File: src/rtl/decode_pkg.sv
// decode_pkg: opcodes, control encodings and the ID/EX control bundle; DECODE_MEXT_EN adds the MDU fields.
package decode_pkg;
  localparam logic [6:0] OP_R     = 7'b0110011;
  localparam logic [6:0] OP_I     = 7'b0010011;
  localparam logic [6:0] OP_S     = 7'b0100011;
  localparam logic [6:0] OP_B     = 7'b1100011;
  localparam logic [6:0] OP_LOAD  = 7'b0000011;
  localparam logic [6:0] OP_LUI   = 7'b0110111;
  localparam logic [6:0] OP_AUIPC = 7'b0010111;
  localparam logic [6:0] OP_JAL   = 7'b1101111;
  localparam logic [6:0] OP_JALR  = 7'b1100111;
  typedef enum logic [3:0] {
    ALU_ADD, ALU_SUB, ALU_SLT, ALU_SLTU, ALU_XOR, ALU_OR,
    ALU_AND, ALU_SLL, ALU_SRL, ALU_SRA, ALU_LUI
  } alu_op_e;
  typedef enum logic [1:0] {WB_ALU, WB_MEM, WB_PC4, WB_JALR} wb_sel_e;
  typedef enum logic [2:0] {LD_NONE, LD_LB, LD_LH, LD_LBU, LD_LHU, LD_LW} load_sel_e;
  typedef enum logic [1:0] {ST_NONE, ST_SB, ST_SH, ST_SW} store_sel_e;
  typedef struct packed {
    logic       rd_wren;
    logic       op_a_sel;
    logic       op_b_sel;
    logic       mem_wren;
    logic       br_unsigned;
    logic       is_branch;
    logic       is_jal;
    logic       is_jalr;
    alu_op_e    alu_op;
    wb_sel_e    wb_sel;
    load_sel_e  load_sel;
    store_sel_e store_sel;
    logic [2:0] br_type;
    logic [4:0] rs1;
    logic [4:0] rs2;
    logic [4:0] rd;
    logic       insn_vld;
`ifdef DECODE_MEXT_EN
    logic       mdu_vld;
    logic [2:0] mdu_op;
`endif
  } ctrl_t;
  localparam ctrl_t CTRL_NOP = '0;
  // sub only applies to R-type funct3 000; sra to funct3 101 of both R and I forms
  function automatic alu_op_e alu_dec(input logic [2:0] f3, input logic sub, input logic sra);
    case (f3)
      3'b000:  return sub ? ALU_SUB : ALU_ADD;
      3'b001:  return ALU_SLL;
      3'b010:  return ALU_SLT;
      3'b011:  return ALU_SLTU;
      3'b100:  return ALU_XOR;
      3'b101:  return sra ? ALU_SRA : ALU_SRL;
      3'b110:  return ALU_OR;
      default: return ALU_AND;
    endcase
  endfunction
endpackage

File: src/rtl/decode_comb.sv
// decode_comb: combinational RV32I instruction to ctrl_t decode plus source-register usage flags.
module decode_comb
  import decode_pkg::*;
(
  input  logic [31:0] instr,
  output ctrl_t       ctrl,
  output logic        use_rs1,
  output logic        use_rs2
);
  logic [6:0] opc;
  logic [6:0] f7;
  logic [2:0] f3;
  logic       legal;
  ctrl_t      c;
  assign opc = instr[6:0];
  assign f3  = instr[14:12];
  assign f7  = instr[31:25];
  always_comb begin
    c = CTRL_NOP;
    c.rs1 = instr[19:15];
    c.rs2 = instr[24:20];
    c.rd = instr[11:7];
    legal = 1'b1;
    use_rs1 = 1'b0;
    use_rs2 = 1'b0;
    case (opc)
      OP_R: begin
        use_rs1 = 1'b1;
        use_rs2 = 1'b1;
        c.rd_wren = 1'b1;
        c.alu_op = alu_dec(f3, f7[5], f7[5]);
        c.br_unsigned = f3 == 3'b011;
`ifdef DECODE_MEXT_EN
        if (f7 == 7'b0000001) begin
          c.alu_op = ALU_ADD;
          c.br_unsigned = 1'b0;
          c.mdu_vld = 1'b1;
          c.mdu_op = f3;
        end else
          legal = f7 == 7'b0000000 || f7 == 7'b0100000;
`else
        legal = f7 == 7'b0000000 || f7 == 7'b0100000;
`endif
      end
      OP_I: begin
        use_rs1 = 1'b1;
        c.rd_wren = 1'b1;
        c.op_b_sel = 1'b1;
        c.alu_op = alu_dec(f3, 1'b0, f7[5]);
        c.br_unsigned = f3 == 3'b011;
        legal = f3 == 3'b001 ? f7 == 7'b0000000 :
                f3 != 3'b101 || f7 == 7'b0000000 || f7 == 7'b0100000;
      end
      OP_LOAD: begin
        use_rs1 = 1'b1;
        c.rd_wren = 1'b1;
        c.op_b_sel = 1'b1;
        c.wb_sel = WB_MEM;
        c.load_sel = f3 == 3'b000 ? LD_LB  : f3 == 3'b001 ? LD_LH :
                     f3 == 3'b010 ? LD_LW  : f3 == 3'b100 ? LD_LBU :
                     f3 == 3'b101 ? LD_LHU : LD_NONE;
        legal = c.load_sel != LD_NONE;
      end
      OP_S: begin
        use_rs1 = 1'b1;
        use_rs2 = 1'b1;
        c.mem_wren = 1'b1;
        c.op_b_sel = 1'b1;
        c.store_sel = f3 == 3'b000 ? ST_SB : f3 == 3'b001 ? ST_SH :
                      f3 == 3'b010 ? ST_SW : ST_NONE;
        legal = c.store_sel != ST_NONE;
      end
      OP_B: begin
        use_rs1 = 1'b1;
        use_rs2 = 1'b1;
        c.is_branch = 1'b1;
        c.op_a_sel = 1'b1;
        c.op_b_sel = 1'b1;
        c.br_type = f3;
        c.br_unsigned = f3[2:1] == 2'b11;
        legal = f3[2:1] != 2'b01;
      end
      OP_LUI: begin
        c.rd_wren = 1'b1;
        c.op_b_sel = 1'b1;
        c.alu_op = ALU_LUI;
      end
      OP_AUIPC: begin
        c.rd_wren = 1'b1;
        c.op_a_sel = 1'b1;
        c.op_b_sel = 1'b1;
      end
      OP_JAL: begin
        c.rd_wren = 1'b1;
        c.op_a_sel = 1'b1;
        c.op_b_sel = 1'b1;
        c.is_jal = 1'b1;
        c.wb_sel = WB_PC4;
      end
      OP_JALR: begin
        use_rs1 = 1'b1;
        c.rd_wren = 1'b1;
        c.op_b_sel = 1'b1;
        c.is_jalr = 1'b1;
        c.wb_sel = WB_JALR;
      end
      default: legal = 1'b0;
    endcase
    c.insn_vld = legal;
    ctrl = legal ? c : CTRL_NOP;
  end
endmodule

File: src/rtl/decode_ctrl_stage.sv
// decode_ctrl_stage: RV32I decode/control stage with ID/EX control register, load-use stall and illegal counter.
module decode_ctrl_stage
  import decode_pkg::*;
#(
  parameter int ILEN    = 32,
  parameter int REG_AW  = 5,
  parameter int ALUOP_W = 4,
  parameter int CNT_W   = 8
) (
  input  logic               i_clk,
  input  logic               i_rst,
  input  logic [ILEN-1:0]    i_instr,
  input  logic               i_instr_vld,
  output logic               o_id_ready,
  input  logic               i_ex_hold,
  input  logic               i_flush,
  output logic               o_ex_vld,
  output logic               o_ex_rd_wren,
  output logic               o_ex_op_a_sel,
  output logic               o_ex_op_b_sel,
  output logic               o_ex_mem_wren,
  output logic               o_ex_br_unsigned,
  output logic               o_ex_is_branch,
  output logic               o_ex_is_jal,
  output logic               o_ex_is_jalr,
  output logic [ALUOP_W-1:0] o_ex_alu_op,
  output logic [1:0]         o_ex_wb_sel,
  output logic [2:0]         o_ex_load_sel,
  output logic [1:0]         o_ex_store_sel,
  output logic [2:0]         o_ex_br_type,
  output logic [REG_AW-1:0]  o_ex_rs1,
  output logic [REG_AW-1:0]  o_ex_rs2,
  output logic [REG_AW-1:0]  o_ex_rd,
  output logic               o_ex_insn_vld,
`ifdef DECODE_MEXT_EN
  output logic               o_ex_mdu_vld,
  output logic [2:0]         o_ex_mdu_op,
`endif
  output logic [CNT_W-1:0]   o_illegal_cnt
);
  ctrl_t            dec;
  ctrl_t            ex;
  logic             ex_vld;
  logic             use_rs1;
  logic             use_rs2;
  logic             hazard;
  logic             load;
  logic [CNT_W-1:0] cnt;
  decode_comb u_dec (
    .instr   (i_instr[31:0]),
    .ctrl    (dec),
    .use_rs1 (use_rs1),
    .use_rs2 (use_rs2)
  );
  // illegal instructions decode to all-zero controls, so only a real load can raise this
  assign hazard = i_instr_vld && ex_vld && ex.wb_sel == WB_MEM && ex.rd != 5'd0 &&
                  ((use_rs1 && ex.rd == dec.rs1) || (use_rs2 && ex.rd == dec.rs2));
  assign o_id_ready = i_flush || (!i_ex_hold && !hazard);
  assign load = i_instr_vld && !hazard;
  always_ff @(posedge i_clk) begin
    if (i_rst) begin
      ex <= CTRL_NOP;
      ex_vld <= 1'b0;
      cnt <= '0;
    end else if (i_flush) begin
      ex <= CTRL_NOP;
      ex_vld <= 1'b0;
    end else if (!i_ex_hold) begin
      ex <= load ? dec : CTRL_NOP;
      ex_vld <= load;
      if (load && !dec.insn_vld && cnt != '1) cnt <= cnt + 1'b1;
    end
  end
  assign o_ex_vld         = ex_vld;
  assign o_ex_rd_wren     = ex.rd_wren;
  assign o_ex_op_a_sel    = ex.op_a_sel;
  assign o_ex_op_b_sel    = ex.op_b_sel;
  assign o_ex_mem_wren    = ex.mem_wren;
  assign o_ex_br_unsigned = ex.br_unsigned;
  assign o_ex_is_branch   = ex.is_branch;
  assign o_ex_is_jal      = ex.is_jal;
  assign o_ex_is_jalr     = ex.is_jalr;
  assign o_ex_alu_op      = ALUOP_W'(ex.alu_op);
  assign o_ex_wb_sel      = ex.wb_sel;
  assign o_ex_load_sel    = ex.load_sel;
  assign o_ex_store_sel   = ex.store_sel;
  assign o_ex_br_type     = ex.br_type;
  assign o_ex_rs1         = REG_AW'(ex.rs1);
  assign o_ex_rs2         = REG_AW'(ex.rs2);
  assign o_ex_rd          = REG_AW'(ex.rd);
  assign o_ex_insn_vld    = ex.insn_vld;
`ifdef DECODE_MEXT_EN
  assign o_ex_mdu_vld     = ex.mdu_vld;
  assign o_ex_mdu_op      = ex.mdu_op;
`endif
  assign o_illegal_cnt    = cnt;
endmodule
File: config.mk
export PLATFORM = ihp-sg13g2
export DESIGN_NAME = decode_ctrl_stage
export DESIGN_NICKNAME = d
export VERILOG_FILES = /design/src/rtl/decode_pkg.sv /design/src/rtl/decode_comb.sv /design/src/rtl/decode_ctrl_stage.sv
export SDC_FILE = /design/constraint.sdc
export NUM_CORES = 1
export LEC_CHECK = 0
export BUFFER_PORTS_ARGS = -buffer_cell sg13g2_buf_2
export CAP_MARGIN = 40
export CORE_MARGIN = 30
export CORE_UTILIZATION = 43
export CTS_CLUSTER_DIAMETER = 50
export DETAILED_ROUTE_END_ITERATION = 6
export PLACE_DENSITY_LB_ADDON = 0.05
export SYNTH_ARGS = -nofsm -noshare
export SYNTH_HDL_FRONTEND = slang
export SYNTH_HIERARCHICAL = 1
export SYNTH_SLANG_ARGS = --single-unit
File: constraint.sdc
create_clock -name i_clk -period 3.2 [get_ports i_clk]
set_input_delay 0.8 -clock i_clk [delete_from_list [all_inputs] [get_ports i_clk]]
set_output_delay 0.8 -clock i_clk [all_outputs]
set_load 0.05 [all_outputs]
==> results of run 1 <==
## worst max-delay path: stages
cell and delay, ns:
buf_2 0.08, nand2b_2 0.12, or4_1 0.22, nor3_2 0.14
nor4_2 0.08, buf_8 0.10, nor2b_1 0.10, xor2_1 0.15
nor4_2 0.06, a22oi_1 0.13, nor2_2 0.08, o21ai_1 0.11
buf_4 0.15
## where the power goes
part           switching [W]  internal [W]   total, W
registers         0.00000134      0.000793   0.000795
logic              0.0000572     0.0000407  0.0000979
clock network       0.000139      0.000105   0.000243
total               0.000197      0.000939    0.00114
## sequential cells by signal (all words and copies together) (netlist names), 2 cells and up
| register | count |
|---|---|
| o_illegal_cnt | 8 |
| o_ex_rd | 5 |
| o_ex_rs1 | 5 |
| o_ex_rs2 | 5 |
| o_ex_alu_op | 4 |
| o_ex_br_type | 3 |
| o_ex_load_sel | 3 |
| o_ex_store_sel | 2 |
| o_ex_wb_sel | 2 |
## metrics by stage
| step | area (µm²) | instances | setup TNS (ns) |
|---|---|---|---|
| 2_1_floorplan | 5700 | 407 | 0 |
| 3_3_place_gp | 6490 | 517 | -0.0129 |
| 3_5_place_dp | 6490 | 517 | -0.0486 |
| 4_1_cts | 6640 | 527 | 0 |
| 5_1_grt | 6790 | 535 | -0.0241 |
| 6_report | 6790 | 535 | 0 |
## metal layers
layer,up-vias,part of all wire [%]
Metal1,1572,-
Metal2,1292,54
Metal3,55,44
Metal4,0,1.8
Metal5,-,0
## kinds of logic after synthesis
family,after synthesis
DFF,47
AOI/OAI and AO/OA,56
muxes,7
and+or+nand+nor,200
buffers and inverters,37
xor gates and xnor gates,13
other,1
## repair_timing
action,CTS,global route
pin swaps,0,13
hold buffers,0,0
gates resized for setup,1,18
hold endpoints to repair,0,0
cloned,0,0
setup buffers,0,8
setup endpoints to repair,1,1
## Yosys cell counts
| library cell | n | area share, % |
|---|---|---|
| dfrbpq_1 | 47 | 43 |
| nand2_1 | 46 | 6.2 |
| a21oi_1 | 44 | 7.4 |
| nand3_1 | 43 | 7.3 |
| nor2_1 | 26 | 3.5 |
| nor2b_1 | 23 | 3.9 |
| buf_1 | 14 | 1.9 |
| nor3_1 | 12 | 2.0 |
| nor4_1 | 11 | 2.2 |
| inv_1 | 9 | 0.91 |
| and2_1 | 8 | 1.4 |
| xor2_1 | 8 | 2.2 |
| buf_8 | 7 | 3.1 |
| mux2_1 | 7 | 2.4 |
| a22oi_1 | 6 | 1.2 |
| nand2b_1 | 6 | 1.0 |
| nand4_1 | 6 | 1.2 |
| o21ai_1 | 5 | 0.85 |
| xnor2_1 | 5 | 1.4 |
| buf_2 | 4 | 0.68 |
| nor2b_2 | 4 | 0.95 |
| or2_1 | 3 | 0.51 |
| and3_1 | 2 | 0.47 |
| nand3b_1 | 2 | 0.47 |
| nor4_2 | 2 | 0.81 |
| a21o_1 | 1 | 0.24 |
| and4_1 | 1 | 0.27 |
| buf_16 | 1 | 0.85 |
| buf_4 | 1 | 0.27 |
| inv_2 | 1 | 0.14 |
| nand2b_2 | 1 | 0.27 |
| nor2_2 | 1 | 0.20 |
| nor3_2 | 1 | 0.30 |
| or3_1 | 1 | 0.24 |
| or4_1 | 1 | 0.27 |
| tiehi | 1 | 0.14 |
## worst max path at each step
stage / start / to / depth (start not counted)
finish: i_instr[6] / o_id_ready / 13
global route: i_instr[5] / o_id_ready / 14
CTS: i_instr[5] / o_id_ready / 13
detailed placement: i_instr[3] / o_id_ready / 13
global placement: i_instr[3] / o_id_ready / 13
floorplan: i_instr[1] / o_id_ready / 12
## final cells by class
| class | instances | area, µm² |
|---|---|---|
| clock inverters | 1 | 5.44 |
| fillers | 746 | 5420 |
| repair buffers | 145 | 1270 |
| inverters | 10 | 56.2 |
| multi-input cells | 276 | 2690 |
| tie cells | 47 | 341 |
| clock buffers | 9 | 131 |
| flip-flops and latches | 47 | 2300 |
==> flow_metrics.py, run 1 <==
metrics = {
    "setup_path": {
        "cp_max_fo": 8,
        "r2r_end": "o_ex_is_branch",
        "reg2reg_slack_ns": 1.72,
        "cp-end-kind": "primary output",
        "arrival_ns": 2.33,
        "r2r_start": "o_ex_rd[1]",
        "start_kind": "primary input",
        "ff2ff_path_depth": 8,
        "critPathKind": "primary input to primary output",
        "critPathRequiredTime_ns": 2.40,
    },
    "worst_hold_path": {
        "min_delay_worst_endpoint": "o_ex_is_jalr",
        "hp-start": "o_ex_is_jalr",
        "min_path_cells": 2,
        "hold_class": "register to register",
    },
    "sta": {
        "hold_viol_final": 0,
        "tightest_slew_ns": 0.274,
        "min_period_ns": 3.13,
        "fin_worst_skew_ns": 0.00857,
        "min_period_over_period_pct": 97.9,
        "setup_ws_ns": 0.0676,
        "slew_headroom_pct": 89.1,
        "drv_fanout": 0,
        "finalMaxSlewViolations": 0,
        "hold_ws_ns": 0.311,
        "fmax_mhz": 319,
        "finalSetupViolCount": 0,
    },
    "detailed_routing": {
        "wl_um": 13100,
        "viasPerCell": 5.46,
        "first_pass_iters": 4,
        "metal3_length_um": 5820,
        "route.metal4.wl_um": 234,
        "drt_iter0_drc": 194,
        "ant_nets": 0,
        "vias": 2919,
        "drt-metal2-wl_um": 7090,
        "drc": 0,
        "wl_per_cell_um": 24.6,
    },
    "clock_network": {
        "cts_buffers": 9,
        "cts_tree": "done",
        "htree_num_levels": 3,
        "clock-sinks": 47,
        "clk_latency_ns": 0.24,
        "cts-root-buf": "buf_4",
        "clk_pin_slew_worst_paths_ns": 0.05,
        "max-clock-path-buffers": 2,
    },
    "place": {
        "routabilityCongestion": 0.513,
        "port_buffers": 84,
        "hpwl_um": 10600,
        "post-place-ws_ns": -0.0486,
    },
    "logic_synthesis": {
        "synthCells": 361,
        "yosysSeqAreaShare_pct": 42.9,
        "synth_compound_area_share_pct": 9.74,
        "yosysUniqueCellTypes": 36,
        "synth_seq_cells": 47,
        "syn_area_per_cell_um2": 14.9,
        "synth.mux.area_fraction_pct": 2.37,
        "synth_xor_area_share_pct": 3.52,
        "syn_area_um2": 5370,
        "yosysWarnings": 4,
        "synth_comb_area_leader": "simple AND/OR/NAND/NOR gates",
        "synth-simple-area-share_pct": 33.5,
    },
    "grt": {
        "track_usage_pct": 5.90,
        "grt.busiest_layer": "Metal2",
        "grt_pass1_wl_um": 19300,
        "metal2_usage_pct": 14.8,
        "grt_pass1_vias": 2943,
        "grt-ovfl-total": 0,
        "antenna_found_initial": 0,
        "grt_max_degree": 9,
        "use_metal4_pct": 0,
        "metal3_usage_pct": 9.39,
    },
    "layout": {
        "final_util_pct": 55.6,
        "drive_above_1_share_pct": 22.2,
        "final_common_cell": "buf_2",
        "final_cell_mix": "buf_2 (84), buf_1 (56), dfrbpq_1 (47), tiehi (47), nand2_1 (46)",
        "syn_to_final_growth_pct": 26.6,
        "finalNetCount": 573,
        "diodes": 0,
    },
    "power": {
        "power.leakage_nw": 354,
        "p_per_area_nw_per_um2": 167,
        "ir_worst_vdd_uv": 2730,
        "total_power_w": 0.00114,
    },
    "die": {
        "die_y_um": 172,
        "nWellTaps": 0,
        "design.portCount": 85,
        "start_util_pct": 44.0,
        "die_w_um": 172,
        "num_rows": 29,
        "core_area_um2": 12200,
        "dieArea_um2": 29500,
    },
    "flow_run": {
        "cap_viol_max_count": 0,
    },
    "run_status": {
        "status": "finished clean",
    },
}
(Power assumes the default switching activity.)
==> inputs of run 2 (changes only) <==
--- a/config.mk
+++ b/config.mk
@@ -7,11 +7,11 @@
 export LEC_CHECK = 0
 export BUFFER_PORTS_ARGS = -buffer_cell sg13g2_buf_2
 export CAP_MARGIN = 40
-export CORE_MARGIN = 30
+export CORE_MARGIN = 20
 export CORE_UTILIZATION = 43
 export CTS_CLUSTER_DIAMETER = 50
 export DETAILED_ROUTE_END_ITERATION = 6
-export PLACE_DENSITY_LB_ADDON = 0.05
+export PLACE_DENSITY_LB_ADDON = 0.08
 export SYNTH_ARGS = -nofsm -noshare
 export SYNTH_HDL_FRONTEND = slang
 export SYNTH_HIERARCHICAL = 1
==> run 2 against run 1 <==
  * Clock power down 4%
  * Largest cell class unchanged
  * Clock skew decreased by 0.0041 ns
  * Sequential share of layout area fell by 1.0 points
  * Setup slack got worse by 0.043 ns
  * Fmax is 1.3% lower
==> flow_metrics.py, run 2 (same netlist as run 1, synthesis figures left out) <==
metrics = {
    "run_status": {
        "status": "finished clean",
    },
    "layout": {
        "nFillCells": 691,
        "syn_to_final_growth_pct": 30.4,
        "diodes": 0,
        "drive_above_1_share_pct": 24.2,
        "fin_cells": 546,
        "multi_input_area_um2": 2710,
        "ff_latch_area_um2": 2300,
        "final_cell_mix": "buf_2 (83), buf_1 (61), dfrbpq_1 (47), tiehi (47), nand2_1 (46)",
        "finalNetCount": 584,
        "final_area_um2": 7000,
        "final_common_cell": "buf_2",
        "largest_reg_flops": 8,
    },
    "sta": {
        "finalMaxSlewViolations": 0,
        "min_period_over_period_pct": 99.2,
        "tightest_slew_ns": 0.266,
        "finalSetupViolCount": 0,
        "fmax_mhz": 315,
        "fin_worst_skew_ns": 0.00443,
        "drv_fanout": 0,
        "rsz0062_at_grt": "true",
        "hold_viol_final": 0,
        "min_period_ns": 3.18,
        "slew_headroom_pct": 89.4,
    },
    "setup_path": {
        "cpLargestDelayFamily": "simple AND/OR/NAND/NOR gates",
        "cpMaxStageDelayCell": "nor4_2",
        "reg2reg_slack_ns": 1.30,
        "r2r_start": "o_ex_rd[1]",
        "r2r_end": "o_ex_load_sel[1]",
        "crit_buf_inv": 3,
        "ff2ff_path_depth": 17,
        "cp_max_fo": 7,
        "cp-end-kind": "primary output",
        "critPathKind": "primary input to primary output",
        "critPathRequiredTime_ns": 2.40,
        "path_common_cell": "nor4_2",
        "cp.depth": 13,
        "cp_slowest_stage_delay_ns": 0.25,
        "start_kind": "primary input",
        "path_cells": "buf_8, nand2b_2, nor4_2, nor3_2, nor4_2, buf_4, nor2b_2, xor2_1, nor4_2, a22oi_1, nor2_2, o21ai_1, buf_4",
        "arrival_ns": 2.38,
    },
    "power": {
        "p_sw_share_pct": 16.6,
        "clkPwrFrac_pct": 20.5,
        "total_power_w": 0.00114,
        "p_int_w": 0.000946,
        "power.switching_w": 0.000189,
        "ir_worst_vdd_uv": 2530,
        "combPwrFrac_pct": 9.5,
        "pwr-share-seq_pct": 70.0,
        "power.leakage_nw": 325,
        "p_per_area_nw_per_um2": 162,
    },
    "detailed_routing": {
        "first_pass_iters": 6,
        "ant_nets": 0,
        "wl_per_cell_um": 22.9,
        "vias": 2917,
        "wl_um": 12500,
        "viasPerCell": 5.34,
        "drt_iter0_drc": 191,
        "drc": 0,
    },
    "clock_network": {
        "cts_tree": "done",
        "cts_buffers": 9,
        "clk_latency_ns": 0.23,
        "clock-sinks": 47,
        "htree_num_levels": 3,
        "clk_pin_slew_worst_paths_ns": 0.04,
        "cts-root-buf": "buf_4",
        "hold_buffers": 0,
        "max-clock-path-buffers": 2,
    },
    "die": {
        "nWellTaps": 0,
        "die_w_um": 152,
        "start_util_pct": 45.5,
        "core_area_um2": 11800,
        "dieArea_um2": 23000,
        "num_rows": 28,
        "die_y_um": 152,
        "design.portCount": 85,
    },
    "grt": {
        "grt_pass1_vias": 3089,
        "grt_max_degree": 9,
        "grt-ovfl-total": 0,
        "grt_pass1_wl_um": 19600,
        "track_usage_pct": 7.38,
        "antenna_found_initial": 0,
    },
    "worst_hold_path": {
        "min_delay_worst_endpoint": "o_illegal_cnt[7]",
        "hold_class": "register to register",
        "min_path_cells": 2,
        "hp-start": "o_illegal_cnt[7]",
    },
    "place": {
        "dp_cells": 515,
        "port_buffers": 84,
        "hpwl_um": 10000,
        "placed_cell_area_um2": 6470,
        "routabilityCongestion": 0.553,
    },
    "flow_run": {
        "cap_viol_max_count": 0,
    },
}
-- run 2: cell count changes in the layout (fill, tap and decap cells not counted), moves of 2 or more --
cell,delta
buf_1,+5
buf_4,+4
buf_8,+2
nor2b_1,-3
nor2b_2,+3
-- run 2: routing by layer --
layer	global-route usage (%)	up-vias	routed length (µm)
Metal2	18.0	1266	6450
Metal3	12.2	55	5600
Metal1	-	1594	-
Metal4	0	2	425
Metal5	0	-	16
-- run 2: final cells by class --
class | instances | area share [%]
flip-flops and latches | 47 | 32.9
inverters | 10 | 0.830
repair buffers | 156 | 20.7
multi-input cells | 276 | 38.8
clock inverters | 1 | 0.0778
clock buffers | 9 | 1.87
tie cells | 47 | 4.87
-- run 2: worst max-delay path by stage --
stage,from,end
final,i_instr[13],o_id_ready
after global placement,i_instr[6],o_id_ready
after CTS,i_instr[5],o_id_ready
after floorplan,i_instr[1],o_id_ready
after detailed placement,i_instr[6],o_id_ready
after global routing,i_instr[13],o_id_ready
-- run 2: repair_timing --
item / 4_1_cts / 5_1_grt
setup buffers: 10 / 11
setup endpoints to repair: 1 / 35
pin swaps: 2 / 16
resized for setup: 4 / 38
-- run 2: worst reg2reg max path: stages, from the launching register on --
cell and delay (ns):
dfrbpq_1 0.26, xor2_1 0.16, nor4_2 0.07, a22oi_1 0.12, buf_1 0.10, buf_1 0.06
buf_1 0.06, buf_1 0.06, buf_1 0.07, buf_1 0.08, buf_1 0.08, buf_1 0.06
buf_1 0.06, or2_2 0.11, buf_4 0.13, buf_4 0.12, nand3_1 0.09, a21oi_1 0.10
-- run 2: through the flow --
stage                     TNS, ns  hold WS (ns)  worst slack, ns  util (%)
after floorplan                 0         0.415           0.0278         -
after global placement    -0.0507         0.292          -0.0507      54.9
after detailed placement   -0.108         0.294           -0.108      54.9
after CTS                       0         0.307         0.000918      56.9
after global routing       -0.295         0.323          -0.0852      59.4
final                           0         0.302           0.0248      59.4
-- run 2: power groups by stage --
stage	sequential, W	combinational [W]	clock [W]
after floorplan	0.000809	0.0000548	0
after global placement	0.000806	0.0000898	0
after detailed placement	0.000806	0.0000903	0
after CTS	0.000795	0.0000932	0.000242
after global routing	0.000794	0.000118	0.000267
final	0.000795	0.000108	0.000233
==> inputs of run 3 (changes only) <==
--- a/config.mk
+++ b/config.mk
@@ -11,7 +11,7 @@
 export CORE_UTILIZATION = 43
 export CTS_CLUSTER_DIAMETER = 50
 export DETAILED_ROUTE_END_ITERATION = 6
-export PLACE_DENSITY_LB_ADDON = 0.08
+export PLACE_DENSITY = 0.68
 export SYNTH_ARGS = -nofsm -noshare
 export SYNTH_HDL_FRONTEND = slang
 export SYNTH_HIERARCHICAL = 1
==> run 3 against run 2 <==
  * Power is essentially flat
  * Die area is the same
  * Fmax grew 1.4%
  * Wire length shrank 0.14%
  * Count of clock-buffer cells in the layout stayed put
  * Critical endpoint unchanged
==> flow_metrics.py, run 3 (same netlist as run 1, synthesis figures left out) <==
metrics = {
    "clock_network": {
        "clock-sinks": 47,
        "cts-root-buf": "buf_4",
        "cts_tree": "done",
        "clk_pin_slew_worst_paths_ns": 0.04,
        "max-clock-path-buffers": 2,
        "htree_num_levels": 3,
        "hold_buffers": 0,
        "clk_latency_ns": 0.23,
        "cts_buffers": 9,
    },
    "setup_path": {
        "critPathKind": "primary input to primary output",
        "cp-endpoint": "o_id_ready",
        "reg2reg_slack_ns": 1.75,
        "arrival_ns": 2.33,
        "cp-startpoint": "i_instr[5]",
        "cp_max_fo": 7,
        "r2r_start": "o_ex_rd[0]",
        "start_kind": "primary input",
        "critPathRequiredTime_ns": 2.40,
        "ff2ff_path_depth": 8,
        "cp-end-kind": "primary output",
        "r2r_end": "o_ex_store_sel[0]",
    },
    "sta": {
        "min_period_ns": 3.13,
        "tightest_slew_ns": 0.273,
        "hold_ws_ns": 0.306,
        "rsz0062_at_grt": "true",
        "min_period_over_period_pct": 97.9,
        "setup_ws_ns": 0.0680,
        "hold_viol_final": 0,
        "fmax_mhz": 319,
        "slew_headroom_pct": 89.1,
        "finalMaxSlewViolations": 0,
        "finalSetupViolCount": 0,
        "drv_fanout": 0,
        "fin_worst_skew_ns": 0.00604,
        "setup_tns_ns": 0,
    },
    "grt": {
        "grt-ovfl-total": 0,
        "grt_pass1_vias": 2990,
        "grt_max_degree": 9,
        "antenna_found_initial": 0,
        "grt_pass1_wl_um": 18900,
        "track_usage_pct": 7.08,
    },
    "layout": {
        "ff_latch_area_um2": 2300,
        "multi_input_area_um2": 2700,
        "nFillCells": 660,
        "finalNetCount": 580,
        "fin_cells": 542,
        "final_util_pct": 59.0,
        "final_cell_mix": "buf_2 (78), buf_1 (62), dfrbpq_1 (47), tiehi (47), nand2_1 (45)",
        "drive_above_1_share_pct": 22.1,
        "final_common_cell": "buf_2",
        "largest_reg_flops": 8,
        "diodes": 0,
        "syn_to_final_growth_pct": 29.6,
    },
    "flow_run": {
        "cap_viol_max_count": 0,
    },
    "detailed_routing": {
        "drc": 0,
        "drt_iter0_drc": 195,
        "wl_um": 12500,
        "viasPerCell": 5.61,
        "first_pass_iters": 5,
        "ant_nets": 0,
        "wl_per_cell_um": 23.0,
        "vias": 3040,
    },
    "place": {
        "post-place-ws_ns": 0.0404,
        "port_buffers": 84,
        "routabilityCongestion": 0.535,
        "dp_cells": 521,
        "hpwl_um": 9870,
    },
    "power": {
        "p_per_area_nw_per_um2": 163,
        "ir_worst_vdd_uv": 3700,
        "power.leakage_nw": 333,
    },
    "die": {
        "nWellTaps": 0,
        "design.portCount": 85,
        "die_y_um": 152,
        "dieArea_um2": 23000,
        "core_area_um2": 11800,
        "start_util_pct": 45.5,
        "die_w_um": 152,
        "num_rows": 28,
    },
    "run_status": {
        "status": "finished clean",
    },
    "worst_hold_path": {
        "hold_class": "register to register",
        "hp-start": "o_ex_load_sel[1]",
    },
}
-- run 3: cell types whose count changed in the layout (fill, tap and decap cells not counted), moves of 2 or more --
cell and delta:
buf_8 -2, nor3_1 -2, buf_2 -5, nor3_2 +2, nor2b_2 -8, nor2b_1 +8
-- run 3: final cells by class --
type	count	area share, %
Clock buffer	9	1.88
Clock inverter	1	0.0783
Inverter	10	0.809
Multi-Input combinational cell	276	38.8
Sequential cell	47	33.1
Tie cell	47	4.91
Timing Repair Buffer	152	20.4
-- run 3: timing repair --
action / in CTS / in global routing
endpoints found under the setup margin: 0 / 1
setup buffers: 0 / 11
resized for setup: 0 / 29
-- run 3: worst max-delay path: stages --
cell	delay [ns]
buf_4	0.07
nor2b_2	0.10
nand4_1	0.07
inv_2	0.04
or3_1	0.14
nor4_2	0.19
buf_2	0.17
buf_1	0.09
nor2b_2	0.04
xnor2_1	0.09
and2_1	0.09
a22oi_1	0.11
nor2_2	0.07
o21ai_1	0.10
buf_4	0.15
-- run 3: power by group --
part	switching (W)	internal (W)	total, W
clock	0.000128	0.000104	0.000233
sequential	0.00000134	0.000794	0.000795
combinational	0.0000599	0.0000477	0.000108
-- run 3: how the worst min path moves through the flow --
stage / endpoint / slack (ns) / cells after the start
floorplan: o_illegal_cnt[7] / 0.41 / 2
global placement: o_ex_load_sel[1] / 0.29 / 2
detailed placement: o_ex_store_sel[1] / 0.30 / 2
CTS: o_ex_store_sel[1] / 0.31 / 2
global route: o_ex_insn_vld / 0.33 / 2
finish: o_ex_load_sel[1] / 0.31 / 2
-- run 3: layer usage --
| metal | track usage [%] | routed length [µm] |
|---|---|---|
| Metal3 | 11.6 | 5540 |
| Metal5 | 0 | 23 |
| Metal4 | 0.0395 | 668 |
| Metal2 | 17.4 | 6240 |
-- run 3: stage by stage --
step	total power [W]	cell area, µm²
after floorplan	0.000863	5700
after global placement	0.000896	6520
after detailed placement	0.000897	6520
after CTS	0.00113	6650
after global routing	0.00117	6950
final	0.00114	6950
